$ cat src/rtl/pcie_tlp_tx_framer.sv
// PCIe TLP transmit framer: accepts one decoded descriptor, emits a 3DW
// header plus optional payload as a 32-bit DW stream, and allocates
// request tags.
module pcie_tlp_tx_framer #(
  parameter int          MAX_PAYLOAD_DW = 32,
  parameter logic [15:0] REQ_ID         = 16'h0100
) (
  input  logic                        clk,
  input  logic                        rst_n,
  input  logic                        tlp_valid_i,
  output logic                        tlp_ready_o,
  input  logic [2:0]                  fmt_i,
  input  logic [4:0]                  type_i,
  input  logic [2:0]                  tc_i,
  input  logic [9:0]                  length_i,
  input  logic [15:0]                 requester_id_i,
  input  logic [15:0]                 completer_id_i,
  input  logic [7:0]                  cpl_tag_i,
  input  logic [31:0]                 addr_i,
  input  logic [32*MAX_PAYLOAD_DW-1:0] data_i,
  output logic [31:0]                 tx_data_o,
  output logic                        tx_valid_o,
  input  logic                        tx_ready_i,
  output logic                        tx_sop_o,
  output logic                        tx_eop_o,
  output logic                        err_unsup_o
);

  localparam int         IDX_W   = (MAX_PAYLOAD_DW > 1) ? $clog2(MAX_PAYLOAD_DW) : 1;
  localparam logic [9:0] MAX_LEN = 10'(MAX_PAYLOAD_DW);

  typedef enum logic [1:0] {IDLE, HDR, DATA} state_t;

  state_t                        state_q;
  logic [1:0]                    hdr_idx_q;
  logic [IDX_W-1:0]              dat_idx_q;
  logic [7:0]                    tag_q;
  logic [15:0]                   req_id_q;
  logic [31:0]                   tx_data_q;
  logic                          tx_valid_q, tx_sop_q, tx_eop_q, err_q;

  // Descriptor fields captured at accept (datapath, not reset).
  logic                          is_cpl_q, has_data_q;
  logic [9:0]                    len_q;
  logic [15:0]                   cid_q;
  logic [7:0]                    ctag_q, rtag_q;
  logic [31:0]                   addr_q;
  logic [32*MAX_PAYLOAD_DW-1:0]  data_q;

  logic                          is_req_d, is_cpl_d, supported_d, accept_d;
  logic [IDX_W-1:0]              dat_nxt_d;
  logic [9:0]                    dat_idx_ext_d, nxt_idx_ext_d;
  logic [31:0]                   dw0_d, dw1_d, dw2_d;

  assign tlp_ready_o = (state_q == IDLE);
  assign tx_data_o   = tx_data_q;
  assign tx_valid_o  = tx_valid_q;
  assign tx_sop_o    = tx_sop_q;
  assign tx_eop_o    = tx_eop_q;
  assign err_unsup_o = err_q;

  // Classify the incoming descriptor and build its first header DW.
  always_comb begin
    is_req_d    = 1'b0;
    is_cpl_d    = 1'b0;
    if (type_i == 5'b00000) begin
      if (fmt_i == 3'b000) is_req_d = (length_i != 10'd0);
      if (fmt_i == 3'b010) is_req_d = (length_i != 10'd0) && (length_i <= MAX_LEN);
    end else if (type_i == 5'b01010) begin
      if (fmt_i == 3'b000) is_cpl_d = 1'b1;
      if (fmt_i == 3'b010) is_cpl_d = (length_i != 10'd0) && (length_i <= MAX_LEN);
    end
    supported_d = is_req_d || is_cpl_d;
    accept_d    = tlp_valid_i && (state_q == IDLE) && supported_d;
    dw0_d       = {fmt_i, type_i, 1'b0, tc_i, 4'b0000, 2'b00, 2'b00, 2'b00, length_i};
  end

  // Header DW1/DW2 from captured fields; payload index bookkeeping.
  always_comb begin
    if (is_cpl_q) begin
      dw1_d = {cid_q, 3'b000, 1'b0, len_q, 2'b00};
      dw2_d = {req_id_q, ctag_q, 1'b0, addr_q[6:0]};
    end else begin
      dw1_d = {req_id_q, rtag_q, ((len_q > 10'd1) ? 4'hF : 4'h0), 4'hF};
      dw2_d = {addr_q[31:2], 2'b00};
    end
    dat_nxt_d     = dat_idx_q + 1'b1;
    dat_idx_ext_d = 10'(dat_idx_q);
    nxt_idx_ext_d = 10'(dat_nxt_d);
  end

  // Capture descriptor payload and fields so later input changes are ignored.
  always_ff @(posedge clk) begin
    if (accept_d) begin
      is_cpl_q   <= is_cpl_d;
      has_data_q <= fmt_i[1];
      len_q      <= length_i;
      cid_q      <= completer_id_i;
      ctag_q     <= cpl_tag_i;
      rtag_q     <= tag_q;
      addr_q     <= addr_i;
      data_q     <= data_i;
    end
  end

  // Framing FSM with registered stream outputs, tag counter and error pulse.
  always_ff @(posedge clk or posedge rst_n) begin
    if (rst_n) begin
      state_q    <= IDLE;
      hdr_idx_q  <= 2'd0;
      dat_idx_q  <= '0;
      tag_q      <= 8'd0;
      req_id_q   <= REQ_ID;
      tx_data_q  <= 32'd0;
      tx_valid_q <= 1'b0;
      tx_sop_q   <= 1'b0;
      tx_eop_q   <= 1'b0;
      err_q      <= 1'b0;
    end else begin
      err_q <= 1'b0;
      case (state_q)
        IDLE: begin
          if (tlp_valid_i) begin
            if (supported_d) begin
              state_q    <= HDR;
              hdr_idx_q  <= 2'd0;
              req_id_q   <= requester_id_i;
              tx_data_q  <= dw0_d;
              tx_valid_q <= 1'b1;
              tx_sop_q   <= 1'b1;
              tx_eop_q   <= 1'b0;
              if (is_req_d) tag_q <= tag_q + 8'd1;
            end else begin
              err_q <= 1'b1;
            end
          end
        end
        HDR: begin
          if (tx_ready_i) begin
            case (hdr_idx_q)
              2'd0: begin
                hdr_idx_q <= 2'd1;
                tx_data_q <= dw1_d;
                tx_sop_q  <= 1'b0;
              end
              2'd1: begin
                hdr_idx_q <= 2'd2;
                tx_data_q <= dw2_d;
                tx_eop_q  <= !has_data_q;
              end
              default: begin
                if (has_data_q) begin
                  state_q   <= DATA;
                  dat_idx_q <= '0;
                  tx_data_q <= data_q[31:0];
                  tx_eop_q  <= (len_q == 10'd1);
                end else begin
                  state_q    <= IDLE;
                  tx_valid_q <= 1'b0;
                  tx_eop_q   <= 1'b0;
                end
              end
            endcase
          end
        end
        DATA: begin
          if (tx_ready_i) begin
            if (dat_idx_ext_d == len_q - 10'd1) begin
              state_q    <= IDLE;
              tx_valid_q <= 1'b0;
              tx_eop_q   <= 1'b0;
            end else begin
              dat_idx_q <= dat_nxt_d;
              tx_data_q <= data_q[32*dat_nxt_d +: 32];
              tx_eop_q  <= (nxt_idx_ext_d == len_q - 10'd1);
            end
          end
        end
        default: begin
          state_q    <= IDLE;
          tx_valid_q <= 1'b0;
        end
      endcase
    end
  end

endmodule

$ cat config.mk
export PLATFORM = ihp-sg13g2
export DESIGN_NAME = pcie_tlp_tx_framer
export DESIGN_NICKNAME = d
export VERILOG_FILES = /design/src/rtl/pcie_tlp_tx_framer.sv
export SDC_FILE = /design/constraint.sdc
export NUM_CORES = 1
export LEC_CHECK = 0
export BUFFER_PORTS_ARGS = -buffer_cell sg13g2_buf_4
export CAP_MARGIN = 20
export CORE_MARGIN = 18
export CORE_UTILIZATION = 51
export DETAILED_ROUTE_END_ITERATION = 8
export PLACE_DENSITY = 0.81
export SYNTH_ARGS = -nofsm -noshare
export SYNTH_HDL_FRONTEND = slang
export SYNTH_SLANG_ARGS = --single-unit
export TNS_END_PERCENT = 5
$ cat constraint.sdc
create_clock -name clk -period 3.9 [get_ports clk]
set_input_delay 0.585 -clock clk [delete_from_list [all_inputs] [get_ports clk]]
set_output_delay 0.585 -clock clk [all_outputs]
set_load 0.1 [all_outputs]
## Word-level counts from Yosys, hierarchy flattened

Index checks and enable logic that the tools add are counted.

| storage, ports and cells | value |
|---|---|
| logic and storage cells | 127 |
| RAM bits | 0 |
| output and inout port bits | 37 |
| latch bits | 0 |
| input port bits | 1,121 |
| flip-flop bits (word level) | 1,169 |
| memories kept | 0 |
| bits in read-only memories | 0 |

| operators by class | value |
|---|---|
| multipliers | 0 |
| divide/modulo/power cells | 0 |
| order comparisons | 2 |
| reduce and logical (&&, ||, !) cells | 23 |
| $add $sub $neg | 3 |
| eq/ne operators | 21 |
| bitwise operators | 0 |
| multiplexer cells | 59 |
| shift-type cells | 1 |

Operators by type and width:

| kind | number |
|---|---|
| $shiftx 1024x11->32 | 1 |
| $mux 32 | 8 |
| $pmux 32 s3 | 1 |
| $pmux 32 s2 | 1 |
| $mux 1 | 25 |
| $mux 5 | 5 |
| $eq 5x10->1 | 2 |
| $mux 2 | 10 |
| $ne 2x2->1 const B | 10 |
| $reduce_and 6->1 | 3 |
| $reduce_and 7->1 | 2 |
| $eq 10x1->1 const B | 1 |
| $gt 10x1->1 const B | 1 |
| $le 10x6->1 const B | 1 |
| $pmux 5 s2 | 1 |
| $reduce_and 5->1 | 2 |
| $reduce_bool 10->1 | 1 |
| $sub 10x1->10 const B | 1 |
| $add 8x1->8 const B | 1 |
| $pmux 2 s2 | 2 |
| $pmux 1 s3 | 2 |
| $pmux 2 s3 | 1 |
| $add 5x1->5 const B | 1 |
| $eq 5x4->1 const B | 1 |
| 19 further kinds | 25 |

## Depth between registers and ports, before layout

Gate-level depths: netlist of run 1.

| depth | value |
|---|---|
| depth after elaboration | 9 |
| mapped depth | 12 |
| mapped depth without buffers | 7 |

## Worst setup path before layout of run 1

Ideal clock, no wire load.

| path | value |
|---|---|
| path type | reg2reg |
| start point | reg state_q[1] |
| end point | reg tx_data_q[0], in the netlist tx_data_o[0] |
| setup slack | 1.809 ns |
| required time | 3.776 ns |
| setup time | 0.124 ns |
| data arrival time | 1.968 ns |
| stages on the path, launching flop included | 13 |
| buffers on the path | 5 |
| period minus slack after synthesis | 2.091 ns |
| path through | dfrbpq_1 > buf_2 > nor2_1 > and2_1 > buf_1 > nand2_1 > a221oi_1 > buf_4 > nand2b_2 > o21ai_1 > buf_8 > buf_16 > mux2_1 |

| between the ends | value |
|---|---|
| longest elaborated chain between the ends | 3 |
| elaborated cells on any way between the ends | 12 |
| classes of those cells | eq/ne (8); mux (1); reduce/logical (3) |

Ends and longest elaborated chain:

| element | RTL line | text |
|---|---|---|
| from (decl) | 34 | `state_t state_q;` |
| from (signal assigned) | 109 | `state_q <= IDLE;` |
| from (signal assigned) | 125 | `state_q <= HDR;` |
| from (signal assigned) | 153 | `state_q <= DATA;` |
| $logic_not 2->1 * | -- |  |
| named net tlp_ready_o | 11 | `output logic tlp_ready_o,` |
| $ne 2x1->1 (no source line) (tied with other cells) | -- |  |
| $reduce_and 7->1 (no source line) | -- |  |
| to (signal assigned) | 128 | `tx_data_q <= dw0_d;` |
| to (signal assigned) | 143 | `tx_data_q <= dw1_d;` |
| to (signal assigned) | 148 | `tx_data_q <= dw2_d;` |
| to (decl) | 39 | `logic [31:0] tx_data_q;` |

Mark *: on every way through the listed nets, which the timed path passes. The rest lies on a longest branch.
A chain may end at the register's enable or synchronous reset.

## Final worst setup path of run 1

| path | value |
|---|---|
| start point | reg dat_idx_q[2] |
| end point | reg tx_data_q[10], in the netlist tx_data_o[10] |

| between the ends | value |
|---|---|
| longest elaborated chain between the ends | 5 |
| elaborated cells on any way between the ends | 8 |
| classes of those cells | add/sub (1); eq/ne (2); shift (1); mux (3); reduce/logical (1) |

Ends and longest elaborated chain:

| element | RTL line | text |
|---|---|---|
| from (decl) | 36 | `logic [IDX_W-1:0] dat_idx_q;` |
| from (signal assigned) | 173 | `dat_idx_q <= dat_nxt_d;` |
| $add 5x1->5 | 87 | `dat_nxt_d = dat_idx_q + 1'b1;` |
| $shiftx 1024x11->32 | 174 | `tx_data_q <= data_q[32*dat_nxt_d +: 32];` |
| $mux 32 | 168 | `if (dat_idx_ext_d == len_q - 10'd1) begin` |
| $mux 32 | 167 | `if (tx_ready_i) begin` |
| $pmux 32 s3 | 121 | `case (state_q)` |
| to (signal assigned) | 128 |  |
| to (signal assigned) | 143 |  |
| to (signal assigned) | 174 |  |

Several ways; a longest one is shown, not always the timed one. The select of a mux whose other input is x is not followed.

==> results of run 1 <==
==> worst max-delay path, cell delays in order, from the launching register on <==
cell	delay [ps]
dfrbpq_1	270
buf_1	210
buf_1	250
buf_1	210
buf_1	260
buf_1	210
buf_1	210
buf_1	180
a21oi_1	100
o21ai_1	200
a21oi_1	120
nor3_1	260
or3_1	160
mux2_1	90
==> final cells by class <==
class,count,area (um2),area share [%]
Clock inverter,1,5.44,0.00403
Clock buffer,210,9530,7.04
Tie cell,1100,7980,5.90
Antenna cell,1,5.44,0.00403
Multi-Input combinational cell,2810,39500,29.2
Inverter,27,147,0.109
Timing Repair Buffer,1699,20800,15.4
Sequential cell,1169,57300,42.4
==> cells in the final DEF, fill, tap and decap left out, types with 3 or more instances in the layout <==
cell type	count
xnor2_1	13
a21oi_1	221
nand2_1	229
a21o_1	13
inv_1	28
buf_16	210
xor2_1	8
nor2_1	51
nand2b_1	10
a22oi_1	307
or3_1	29
mux4_1	21
nor2b_1	15
nand4_1	12
and3_1	4
buf_4	1159
nand3_1	27
tiehi	1100
a221oi_1	62
buf_2	24
buf_1	514
nor3_1	51
dfrbpq_1	1169
or2_1	9
and2_1	21
nand3b_1	9
mux2_1	1381
or4_1	10
o21ai_1	296
nor4_1	4
and4_1	3
==> logic make-up (layout without fill, tap and decap cells) <==
| family | after synthesis | after routing | share of synthesized area (%) |
|---|---|---|---|
| multiplexers | 1402 | 1402 | 25.3 |
| flip-flops | 1169 | 1169 | 56.0 |
| AO/OA/AOI/OAI | 899 | 899 | 8.88 |
| AND/OR/NAND/NOR | 488 | 488 | 4.12 |
| buffers and inverters | 435 | 1937 | 5.43 |
| XOR/XNOR | 21 | 21 | 0.298 |
| other | 1 | 1101 | 0.00710 |
==> layer usage <==
layer | up-vias | track usage [%]
Metal4 | 64 | 1.30
Metal5 | - | 0.0903
Metal3 | 1995 | 28.5
Metal1 | 21200 | -
Metal2 | 21200 | 38.5
==> flip-flops by register name, summed over array words and instances, names as in the netlist <==
name,flops
tag_q,8
addr_q,32
data_q,1024
hdr_idx_q,2
tx_eop_o,1
tx_data_o,32
has_data_q,1
rtag_q,8
len_q,10
cid_q,16
is_cpl_q,1
tx_sop_o,1
ctag_q,8
tx_valid_o,1
req_id_q,16
dat_idx_q,5
err_unsup_o,1
state_q,2
==> final timing paths <==
kind	to	slack, ps	depth (start not counted)
worst max-delay path	tx_data_o[10]$_DFFE_PP0P_	1040	13
max in group asynchronous	tag_q[4]$_DFFE_PP0P_	2480	5
worst min-delay path	tag_q[7]$_DFFE_PP0P_	290	1
min in group asynchronous	state_q[0]$_DFFE_PP0P_	580	2
worst min register to register	tag_q[7]$_DFFE_PP0P_	290	1
worst max register to register	tx_data_o[10]$_DFFE_PP0P_	1040	13
==> power by group through the flow <==
stage	registers [mW]	clock network (mW)	logic (mW)
after floorplan	18.0	0	1.90
after global placement	18.0	0	3.58
after detailed placement	18.0	0	3.62
after CTS	17.9	11.6	3.66
after global routing	18.0	12.1	3.98
final	17.9	11.7	3.73
==> flow_metrics.env, run 1 <==
export IMPL_drive_gt1_share_pct=19.9
export IMPL_wl_metal2_um=147000
export IMPL_start_util_pct=51.3
export IMPL_synth_seq_area_share_pct=56.0
export IMPL_cp_max_fo=8
export IMPL_p_sw_mw=6.30
export IMPL_setup_slack_ps=1040
export IMPL_fin_crit_ps=2860
export IMPL_cts_tree="built"
export IMPL_failed_checks="max-fanout violations"
export IMPL_first_pass_iters=5
export IMPL_drv_fanout=1
export IMPL_yosys_warnings=1
export IMPL_status="finished, violations left"
export IMPL_clock_path_buffers=4
export IMPL_core_um2=200000
export IMPL_setup_viol=0
export IMPL_min_path_type="register to register"
export IMPL_utilization_pct=67.8
export IMPL_startpoint="dat_idx_q[2]$_DFFE_PP0P_"
export IMPL_synth_top_area_share_pct=56.0
export IMPL_peakVddDrop_v=0.00902
export IMPL_dieArea_um2=234000
export IMPL_crit_path_start_kind="register"
export IMPL_nFillCells=8557
export IMPL_switching_share_pct=18.9
export IMPL_cts_inserted_buffers=196
export IMPL_p_leak_nw=5160
export IMPL_synth_area_per_cell_um2=23.2
export IMPL_wl_um=316000
export IMPL_cell_internal_pwr_mw=27.0
export IMPL_yosys_top_cells_area="dfrbpq_1 (56%), mux2_1 (24%), a22oi_1 (3.3%), buf_8 (2.7%), o21ai_1 (2.6%)"
export IMPL_clock_root_buffer="buf_16"
export IMPL_clk_latency_ps=420
export IMPL_grt_pass1_vias=45500
export IMPL_grt_pass1_wl_um=427000
export IMPL_whs_ps=288
export IMPL_ys_ff_latch=1169
export IMPL_dieWidth_um=484
export IMPL_die_y_um=484
export IMPL_clock_sinks=1169
export IMPL_synth_top_cell_by_area="dfrbpq_1"
export IMPL_seqPwrFrac_pct=53.7
export IMPL_slew_violations=0
export IMPL_place_congestion=0.626
export IMPL_period_share_pct=73.2
export IMPL_pwr_share_clk_pct=35.1
export IMPL_drv_cap=0
export IMPL_area_growth_pct=32.2
export IMPL_p_comb_share_pct=11.2
export IMPL_max_slew_margin_rel_pct=68.7
export IMPL_synth_area_um2=102000
export IMPL_ys_types=35
export IMPL_hold_violations=0
export IMPL_synth_most_common_cell="mux2_1"
export IMPL_r2r_start="dat_idx_q[2]$_DFFE_PP0P_"
export IMPL_first_iter_violations=3917
export IMPL_skew_ps=13.1
export IMPL_top_layer="Metal5"
export IMPL_grt_usage_pct=16.9
export IMPL_cts_max_level=5
export IMPL_power_density_nw_per_um2=247
export IMPL_synth_commonest_cells="mux2_1 (1381), dfrbpq_1 (1169), a22oi_1 (307)"
export IMPL_tapCellCount=0
export IMPL_io_pins=1158
export IMPL_detailroute_wirelength_metal4_um=19800
export IMPL_wl_per_cell_um=45.0
export IMPL_tns_ps=0
export IMPL_hp_start="tag_q[7]$_DFFE_PP0P_"
export IMPL_tightest_slew_ps=786
export IMPL_via_per_inst=6.34
export IMPL_postRouteAntennaNets=0
export IMPL_required_ps=4200
export IMPL_nets=8124
export IMPL_final_cells=7017
export IMPL_dp_cells=6805
export IMPL_cts_hold_buf=0
export IMPL_cp_arrival_ps=3150
export IMPL_dp_final_hpwl_um=267000
export IMPL_clk_pin_slew_worst_paths_ps=30
export IMPL_dr_wl_metal3_um=148000
export IMPL_rsz0062_at_grt="false"
export IMPL_final_area_um2=135000
export IMPL_antenna_found_initial=4
export IMPL_gr_total_overflow=0
export IMPL_pre_cts_slack_ps=1000
export IMPL_crit_type="register to register"
export IMPL_syn_inst=4415
export IMPL_drc=0
export IMPL_fmax_mhz=350
export IMPL_grt_max_degree=17
export IMPL_endpoint_kind="register"
export IMPL_synthFlopType="dfrbpq_1"
export IMPL_fin_total_pwr_mw=33.3
export IMPL_rows=118
export IMPL_vias=44500
export IMPL_cts_setup_buffers=0
export IMPL_dpl_instance_area_um2=126000
export IMPL_cts_resized=0
export IMPL_port_buffers=1157
Power figures use the tool's default switching activity.
==> inputs of run 2 (changes only) <==
--- a/config.mk
+++ b/config.mk
@@ -5,12 +5,13 @@
 export SDC_FILE = /design/constraint.sdc
 export NUM_CORES = 1
 export LEC_CHECK = 0
+export ABC_AREA = 1
 export BUFFER_PORTS_ARGS = -buffer_cell sg13g2_buf_4
 export CAP_MARGIN = 20
 export CORE_MARGIN = 18
 export CORE_UTILIZATION = 51
 export DETAILED_ROUTE_END_ITERATION = 8
-export PLACE_DENSITY = 0.81
+export PLACE_DENSITY = 0.82
 export SYNTH_ARGS = -nofsm -noshare
 export SYNTH_HDL_FRONTEND = slang
 export SYNTH_SLANG_ARGS = --single-unit
==> constraint.sdc (replaced) <==
create_clock -name clk -period 2.9 [get_ports clk]
set_input_delay 0.435 -clock clk [delete_from_list [all_inputs] [get_ports clk]]
set_output_delay 0.435 -clock clk [all_outputs]
set_load 0.1 [all_outputs]
==> flow_metrics.env, run 2 <==
export IMPL_drv_fanout=1
export IMPL_use_metal4_pct=1.97
export IMPL_antennaDiodeCount=0
export IMPL_reg2reg_depth=13
export IMPL_cp_arrival_ps=2730
export IMPL_clock_sinks=1169
export IMPL_start_util_pct=51.2
export IMPL_power_density_nw_per_um2=357
export IMPL_endpoint_kind="register"
export IMPL_startpoint="dat_idx_q[1]$_DFFE_PP0P_"
export IMPL_largest_reg_flops=1024
export IMPL_synth_commonest_cells="dfrbpq_1 (1169), mux2_1 (1029), a22oi_1 (456)"
export IMPL_wl_per_cell_um=44.7
export IMPL_fmax_mhz=408
export IMPL_pre_cts_slack_ps=391
export IMPL_ys_ff_latch=1169
export IMPL_slew_violations=0
export IMPL_io_pins=1158
export IMPL_syn_inst=4338
export IMPL_status="finished, violations left"
export IMPL_synth_seq_area_share_pct=59.2
export IMPL_via_per_inst=6.34
export IMPL_wl_um=312000
export IMPL_synthFlopType="dfrbpq_1"
export IMPL_grt_pass1_vias=44800
export IMPL_drv_cap=0
export IMPL_grt_pass1_wl_um=420000
export IMPL_tns_ps=0
export IMPL_nets=8094
export IMPL_setup_viol=0
export IMPL_use_metal3_pct=28.8
export IMPL_die_y_um=472
export IMPL_tightest_slew_ps=478
export IMPL_multi_input_area_um2=34300
export IMPL_synth_top_area_share_pct=59.2
export IMPL_grt_usage_pct=17.5
export IMPL_dieArea_um2=222000
export IMPL_clk_pin_slew_worst_paths_ps=30
export IMPL_rsz0062_at_grt="false"
export IMPL_grt_use_metal2_pct=40.2
export IMPL_dp_final_hpwl_um=262000
export IMPL_r2r_end="tx_data_o[15]$_DFFE_PP0P_"
export IMPL_crit_type="register to register"
export IMPL_area_growth_pct=35.0
export IMPL_antenna_found_initial=1
export IMPL_rows=115
export IMPL_hold_path_depth=2
export IMPL_gr_total_overflow=0
export IMPL_tapCellCount=0
export IMPL_period_share_pct=84.4
export IMPL_top_register="data_q"
export IMPL_hold_violations=0
export IMPL_vias=44300
export IMPL_port_buffers=1157
export IMPL_dieWidth_um=472
export IMPL_min_path_type="primary input to register"
export IMPL_clk_latency_ps=420
export IMPL_clock_path_buffers=4
export IMPL_cts_inserted_buffers=196
export IMPL_fin_crit_ps=2450
export IMPL_grt_max_degree=17
export IMPL_max_slew_margin_rel_pct=80.9
export IMPL_seqCellArea_um2=57300
export IMPL_setup_slack_ps=452
export IMPL_cts_tree="built"
export IMPL_synth_most_common_cell="dfrbpq_1"
export IMPL_core_um2=189000
export IMPL_cts_resized=0
export IMPL_whs_endpoint="req_id_q[8]$_DFFE_PP1P_"
export IMPL_r2r_setup_slack_ps=450
export IMPL_drive_gt1_share_pct=21.3
export IMPL_peakVddDrop_v=0.0232
export IMPL_cts_hold_buf=0
export IMPL_skew_ps=7.82
export IMPL_crit_path_start_kind="register"
export IMPL_cp_max_fo=8
export IMPL_yosys_warnings=1
export IMPL_p_leak_nw=4820
export IMPL_place_congestion=0.654
export IMPL_synth_area_um2=96800
export IMPL_synth_top_cell_by_area="dfrbpq_1"
export IMPL_first_iter_violations=3739
export IMPL_top_usage_layer="Metal2"
export IMPL_yosys_top_cells_area="dfrbpq_1 (59%), mux2_1 (19%), a22oi_1 (5.1%), nand3_1 (2.8%), nand2_1 (2.6%)"
export IMPL_cts_setup_buffers=0
export IMPL_cts_max_level=5
export IMPL_clock_root_buffer="buf_16"
export IMPL_first_pass_iters=5
export IMPL_required_ps=3180
export IMPL_hp_start="requester_id_i[8]"
export IMPL_postRouteAntennaNets=0
export IMPL_nFillCells=7893
export IMPL_failed_checks="max-fanout violations"
export IMPL_drc=0
export IMPL_synth_area_per_cell_um2=22.3
export IMPL_final_common_cell="dfrbpq_1"
export IMPL_r2r_start="dat_idx_q[1]$_DFFE_PP0P_"
export IMPL_ys_types=32
export IMPL_final_cell_mix="dfrbpq_1 (1169), buf_4 (1166), tiehi (1100), mux2_1 (1029), buf_1 (468)"
## run 2: changes by cell type after synthesis, moves of 130 or more
cell	before	now
mux2_1	1381	1029
nand3_1	27	296
o21ai_1	296	74
a22oi_1	307	456
buf_1	157	27
## run 2: cell type report
cell class | count | area share, %
multi-input cells | 2699 | 26.3
repair buffers | 1688 | 16.0
flip-flops and latches | 1169 | 43.8
clock inverters | 1 | 0.00417
inverters | 119 | 0.504
tie cells | 1100 | 6.11
clock buffers | 210 | 7.29
## run 2: critical path, stage by stage, from the launching register on
cell and delay (ps):
dfrbpq_1 230, inv_1 80, nor2_1 230, buf_8 170, buf_1 170, buf_2 200, buf_1 200, a22oi_1 120
nand3_1 60, nand3_1 270, nand2_1 110, a21oi_1 260, nor2b_1 140, o21ai_1 80
## run 2: cells by family after synthesis
group                  after synthesis  share of synthesized area, %
flip-flops                        1169                          59.2
multiplexers                      1029                          19.3
AND/OR/NAND/NOR                    961                          8.43
AO/OA/AOI/OAI                      691                          7.44
buffers and inverters              469                          5.39
XOR/XNOR                            18                         0.270
other                                1                       0.00750
## run 2: worst max path at each step
stage	end	depth (start not counted)
2_1_floorplan	dat_idx_q[0]$_DFFE_PP0P_	1
3_3_place_gp	tx_data_o[15]$_DFFE_PP0P_	13
3_5_place_dp	tx_data_o[15]$_DFFE_PP0P_	13
4_1_cts	tx_data_o[15]$_DFFE_PP0P_	13
5_1_grt	tx_data_o[8]$_DFFE_PP0P_	12
6_report	tx_data_o[15]$_DFFE_PP0P_	13
## run 2: per-stage QoR
| step | cells | utilization [%] | power, mW | area [um2] | hold WS, ps |
|---|---|---|---|---|---|
| 2_1_floorplan | 5437 | - | 28.4 | 105000 | 260 |
| 3_3_place_gp | 6775 | 64.0 | 30.7 | 121000 | 270 |
| 3_5_place_dp | 6775 | 64.0 | 30.8 | 121000 | 273 |
| 4_1_cts | 6986 | 69.0 | 46.4 | 131000 | 80.7 |
| 5_1_grt | 6986 | 69.0 | 47.5 | 131000 | 84.2 |
| 6_report | 6986 | 69.0 | 46.6 | 131000 | 197 |
## run 2: report_power, final
group | internal (mW) | switching, mW
logic | 2.35 | 3.43
clock network | 10.5 | 5.22
registers | 24.3 | 0.848
total | 37.1 | 9.50
## run 2: routing by layer
layer	part of all wire [%]	routed length (um)
Metal4	7.1	22200
Metal5	0.45	1400
Metal2	47	145000
Metal3	46	143000
==> inputs of run 3 (changes only) <==
--- a/config.mk
+++ b/config.mk
@@ -5,13 +5,13 @@
 export SDC_FILE = /design/constraint.sdc
 export NUM_CORES = 1
 export LEC_CHECK = 0
-export ABC_AREA = 1
+export ABC_AREA = 0
 export BUFFER_PORTS_ARGS = -buffer_cell sg13g2_buf_4
 export CAP_MARGIN = 20
 export CORE_MARGIN = 18
 export CORE_UTILIZATION = 51
 export DETAILED_ROUTE_END_ITERATION = 8
-export PLACE_DENSITY = 0.82
+export PLACE_DENSITY = 0.84
 export SYNTH_ARGS = -nofsm -noshare
 export SYNTH_HDL_FRONTEND = slang
 export SYNTH_SLANG_ARGS = --single-unit
==> constraint.sdc (replaced) <==
create_clock -name clk -period 2.1 [get_ports clk]
set_input_delay 0.315 -clock clk [delete_from_list [all_inputs] [get_ports clk]]
set_output_delay 0.315 -clock clk [all_outputs]
set_load 0.1 [all_outputs]
==> flow_metrics.env, run 3 (same netlist as run 1, synthesis figures left out) <==
export IMPL_dieArea_um2=234000
export IMPL_skew_ps=23.4
export IMPL_grt_use_metal2_pct=49.9
export IMPL_hold_violations=0
export IMPL_cts_setup_buffers=0
export IMPL_drc=0
export IMPL_detailroute_wirelength_metal4_um=53600
export IMPL_cts_inserted_buffers=196
export IMPL_r2r_start="dat_idx_q[1]$_DFFE_PP0P_"
export IMPL_gr_total_overflow=0
export IMPL_cts_max_level=5
export IMPL_p_leak_nw=4730
export IMPL_cts_tree="built"
export IMPL_postRouteAntennaNets=0
export IMPL_max_slew_margin_rel_pct=70.9
export IMPL_antenna_found_initial=5
export IMPL_tightest_slew_ps=731
export IMPL_place_congestion=0.632
export IMPL_cp_arrival_ps=2390
export IMPL_wl_per_cell_um=50.2
export IMPL_dpl_instance_area_um2=129000
export IMPL_r2r_setup_slack_ps=10
export IMPL_clock_sinks=1169
export IMPL_die_y_um=484
export IMPL_power_density_nw_per_um2=429
export IMPL_crit_path_start_kind="primary input"
export IMPL_cp_depth=11
export IMPL_drv_cap=0
export IMPL_fin_total_pwr_mw=64.6
export IMPL_peakVddDrop_v=0.0102
export IMPL_final_cells=7897
export IMPL_area_growth_pct=47.3
export IMPL_cp_max_fo=8
export IMPL_required_ps=2390
export IMPL_slew_violations=0
export IMPL_final_common_cell="mux2_1"
export IMPL_whs_endpoint="data_q[13]$_DFFE_PP_"
export IMPL_core_um2=200000
export IMPL_wl_um=396000
export IMPL_min_path_type="primary input to register"
export IMPL_grt_max_degree=17
export IMPL_nets=9004
export IMPL_max_stage_delay_ps=400
export IMPL_critPathMostFrequentCell="buf_4"
export IMPL_dp_final_hpwl_um=272000
export IMPL_drive_gt1_share_pct=21.3
export IMPL_r2r_end="tx_data_o[30]$_DFFE_PP0P_"
export IMPL_cp_top_family="buffers and inverters"
export IMPL_drv_fanout=1
export IMPL_failed_checks="max-fanout violations"
export IMPL_top_usage_layer="Metal2"
export IMPL_status="finished, violations left"
export IMPL_dieWidth_um=484
export IMPL_hp_start="data_i[13]"
export IMPL_vias=54500
export IMPL_clk_pin_slew_worst_paths_ps=30
export IMPL_rows=118
export IMPL_io_pins=1158
export IMPL_final_cell_mix="mux2_1 (1381), buf_4 (1203), dfrbpq_1 (1167), tiehi (1100), dlygate4sd3_1 (736)"
export IMPL_via_per_inst=6.90
export IMPL_period_share_pct=99.9
export IMPL_largest_reg_flops=1024
export IMPL_wl_metal2_um=182000
export IMPL_clk_latency_ps=440
export IMPL_pre_cts_slack_ps=-356
export IMPL_whs_ps=87.4
export IMPL_cp_slowest_cell="dlygate4sd3_1"
export IMPL_nFillCells=6726
export IMPL_crit_chain="dlygate4sd3_1, buf_4, nor4_2, nand3b_1, a221oi_1, buf_2, buf_1, buf_4, buf_8, buf_4, mux2_1"
export IMPL_dr_wl_metal3_um=158000
export IMPL_start_util_pct=51.3
export IMPL_first_pass_iters=5
export IMPL_clock_path_buffers=4
export IMPL_crit_type="primary input to register"
export IMPL_endpoint_kind="register"
export IMPL_fin_crit_ps=2100
export IMPL_hold_path_depth=2
export IMPL_grt_pass1_vias=52700
export IMPL_reg2reg_depth=10
export IMPL_top_register="data_q"
export IMPL_use_metal3_pct=29.8
export IMPL_dp_cells=6949
export IMPL_grt_pass1_wl_um=527000
export IMPL_first_iter_violations=6570
export IMPL_tns_ps=0
export IMPL_use_metal4_pct=5.86
export IMPL_grt_usage_pct=20.8
export IMPL_setup_slack_ps=1.25
export IMPL_port_buffers=1157
export IMPL_utilization_pct=75.5
export IMPL_tapCellCount=0
export IMPL_setup_viol=0
export IMPL_final_area_um2=151000
export IMPL_fmax_mhz=476
export IMPL_rsz0062_at_grt="true"
export IMPL_path_buf_inv=7
export IMPL_clock_root_buffer="buf_16"
-- run 3: how the worst max path moves through the flow --
| stage | slack (ps) | from | end |
|---|---|---|---|
| global placement | -360 | dat_idx_q[0]$_DFFE_PP0P_ | tx_data_o[7]$_DFFE_PP0P_ |
| floorplan | 9 | state_q[1]$_DFFE_PP0P_ | tx_data_o[0]$_DFFE_PP0P_ |
| CTS | -9 | dat_idx_q[0]$_DFFE_PP0P_ | tx_data_o[8]$_DFFE_PP0P_ |
| global route | -80 | dat_idx_q[1]$_DFFE_PP0P_ | tx_data_o[7]$_DFFE_PP0P_ |
| detailed placement | -360 | dat_idx_q[0]$_DFFE_PP0P_ | tx_data_o[7]$_DFFE_PP0P_ |
| finish | 1 | length_i[9] | cid_q[2]$_DFFE_PP_ |
-- run 3: worst register-to-register path, stage delays in order, from the launching register on --
cell,delay [ps]
dfrbpq_2,200
buf_8,100
buf_8,100
buf_1,220
mux2_1,220
a22oi_1,320
nand2_1,150
o21ai_1,150
a221oi_1,230
or3_1,180
mux2_1,110
-- run 3: layout make-up --
class                           instances  area [um2]  share of cell area (%)
Clock inverter                          1        5.44                 0.00361
Sequential cell                      1169       57300                    38.0
Multi-Input combinational cell       2810       39500                    26.2
Antenna cell                            1        5.44                 0.00361
Inverter                               27         149                  0.0988
Clock buffer                          210        9530                    6.32
Timing Repair Buffer                 2579       36200                    24.0
Tie cell                             1100        7980                    5.30
-- run 3: routing by layer --
layer   part of all wire (%)  vias up
Metal5                  0.66        -
Metal4                    14      173
Metal3                    40     4530
Metal2                    46    26800
Metal1                     -    23000
-- run 3: where the power goes --
part           internal, mW  switching (mW)  total (mW)
combinational          4.14            4.41        8.55
sequential             32.5           0.942        33.4
clock                  14.6            8.01        22.6
total                  51.2            13.4        64.6
-- run 3: timing repair --
action / in CTS / in global routing
gates resized for setup: 9 / 39
gates cloned: 0 / 0
hold buffers: 704 / 32
hold endpoints to repair: 703 / 32
pin swaps: 4 / 8
setup endpoints to repair: 14 / 64
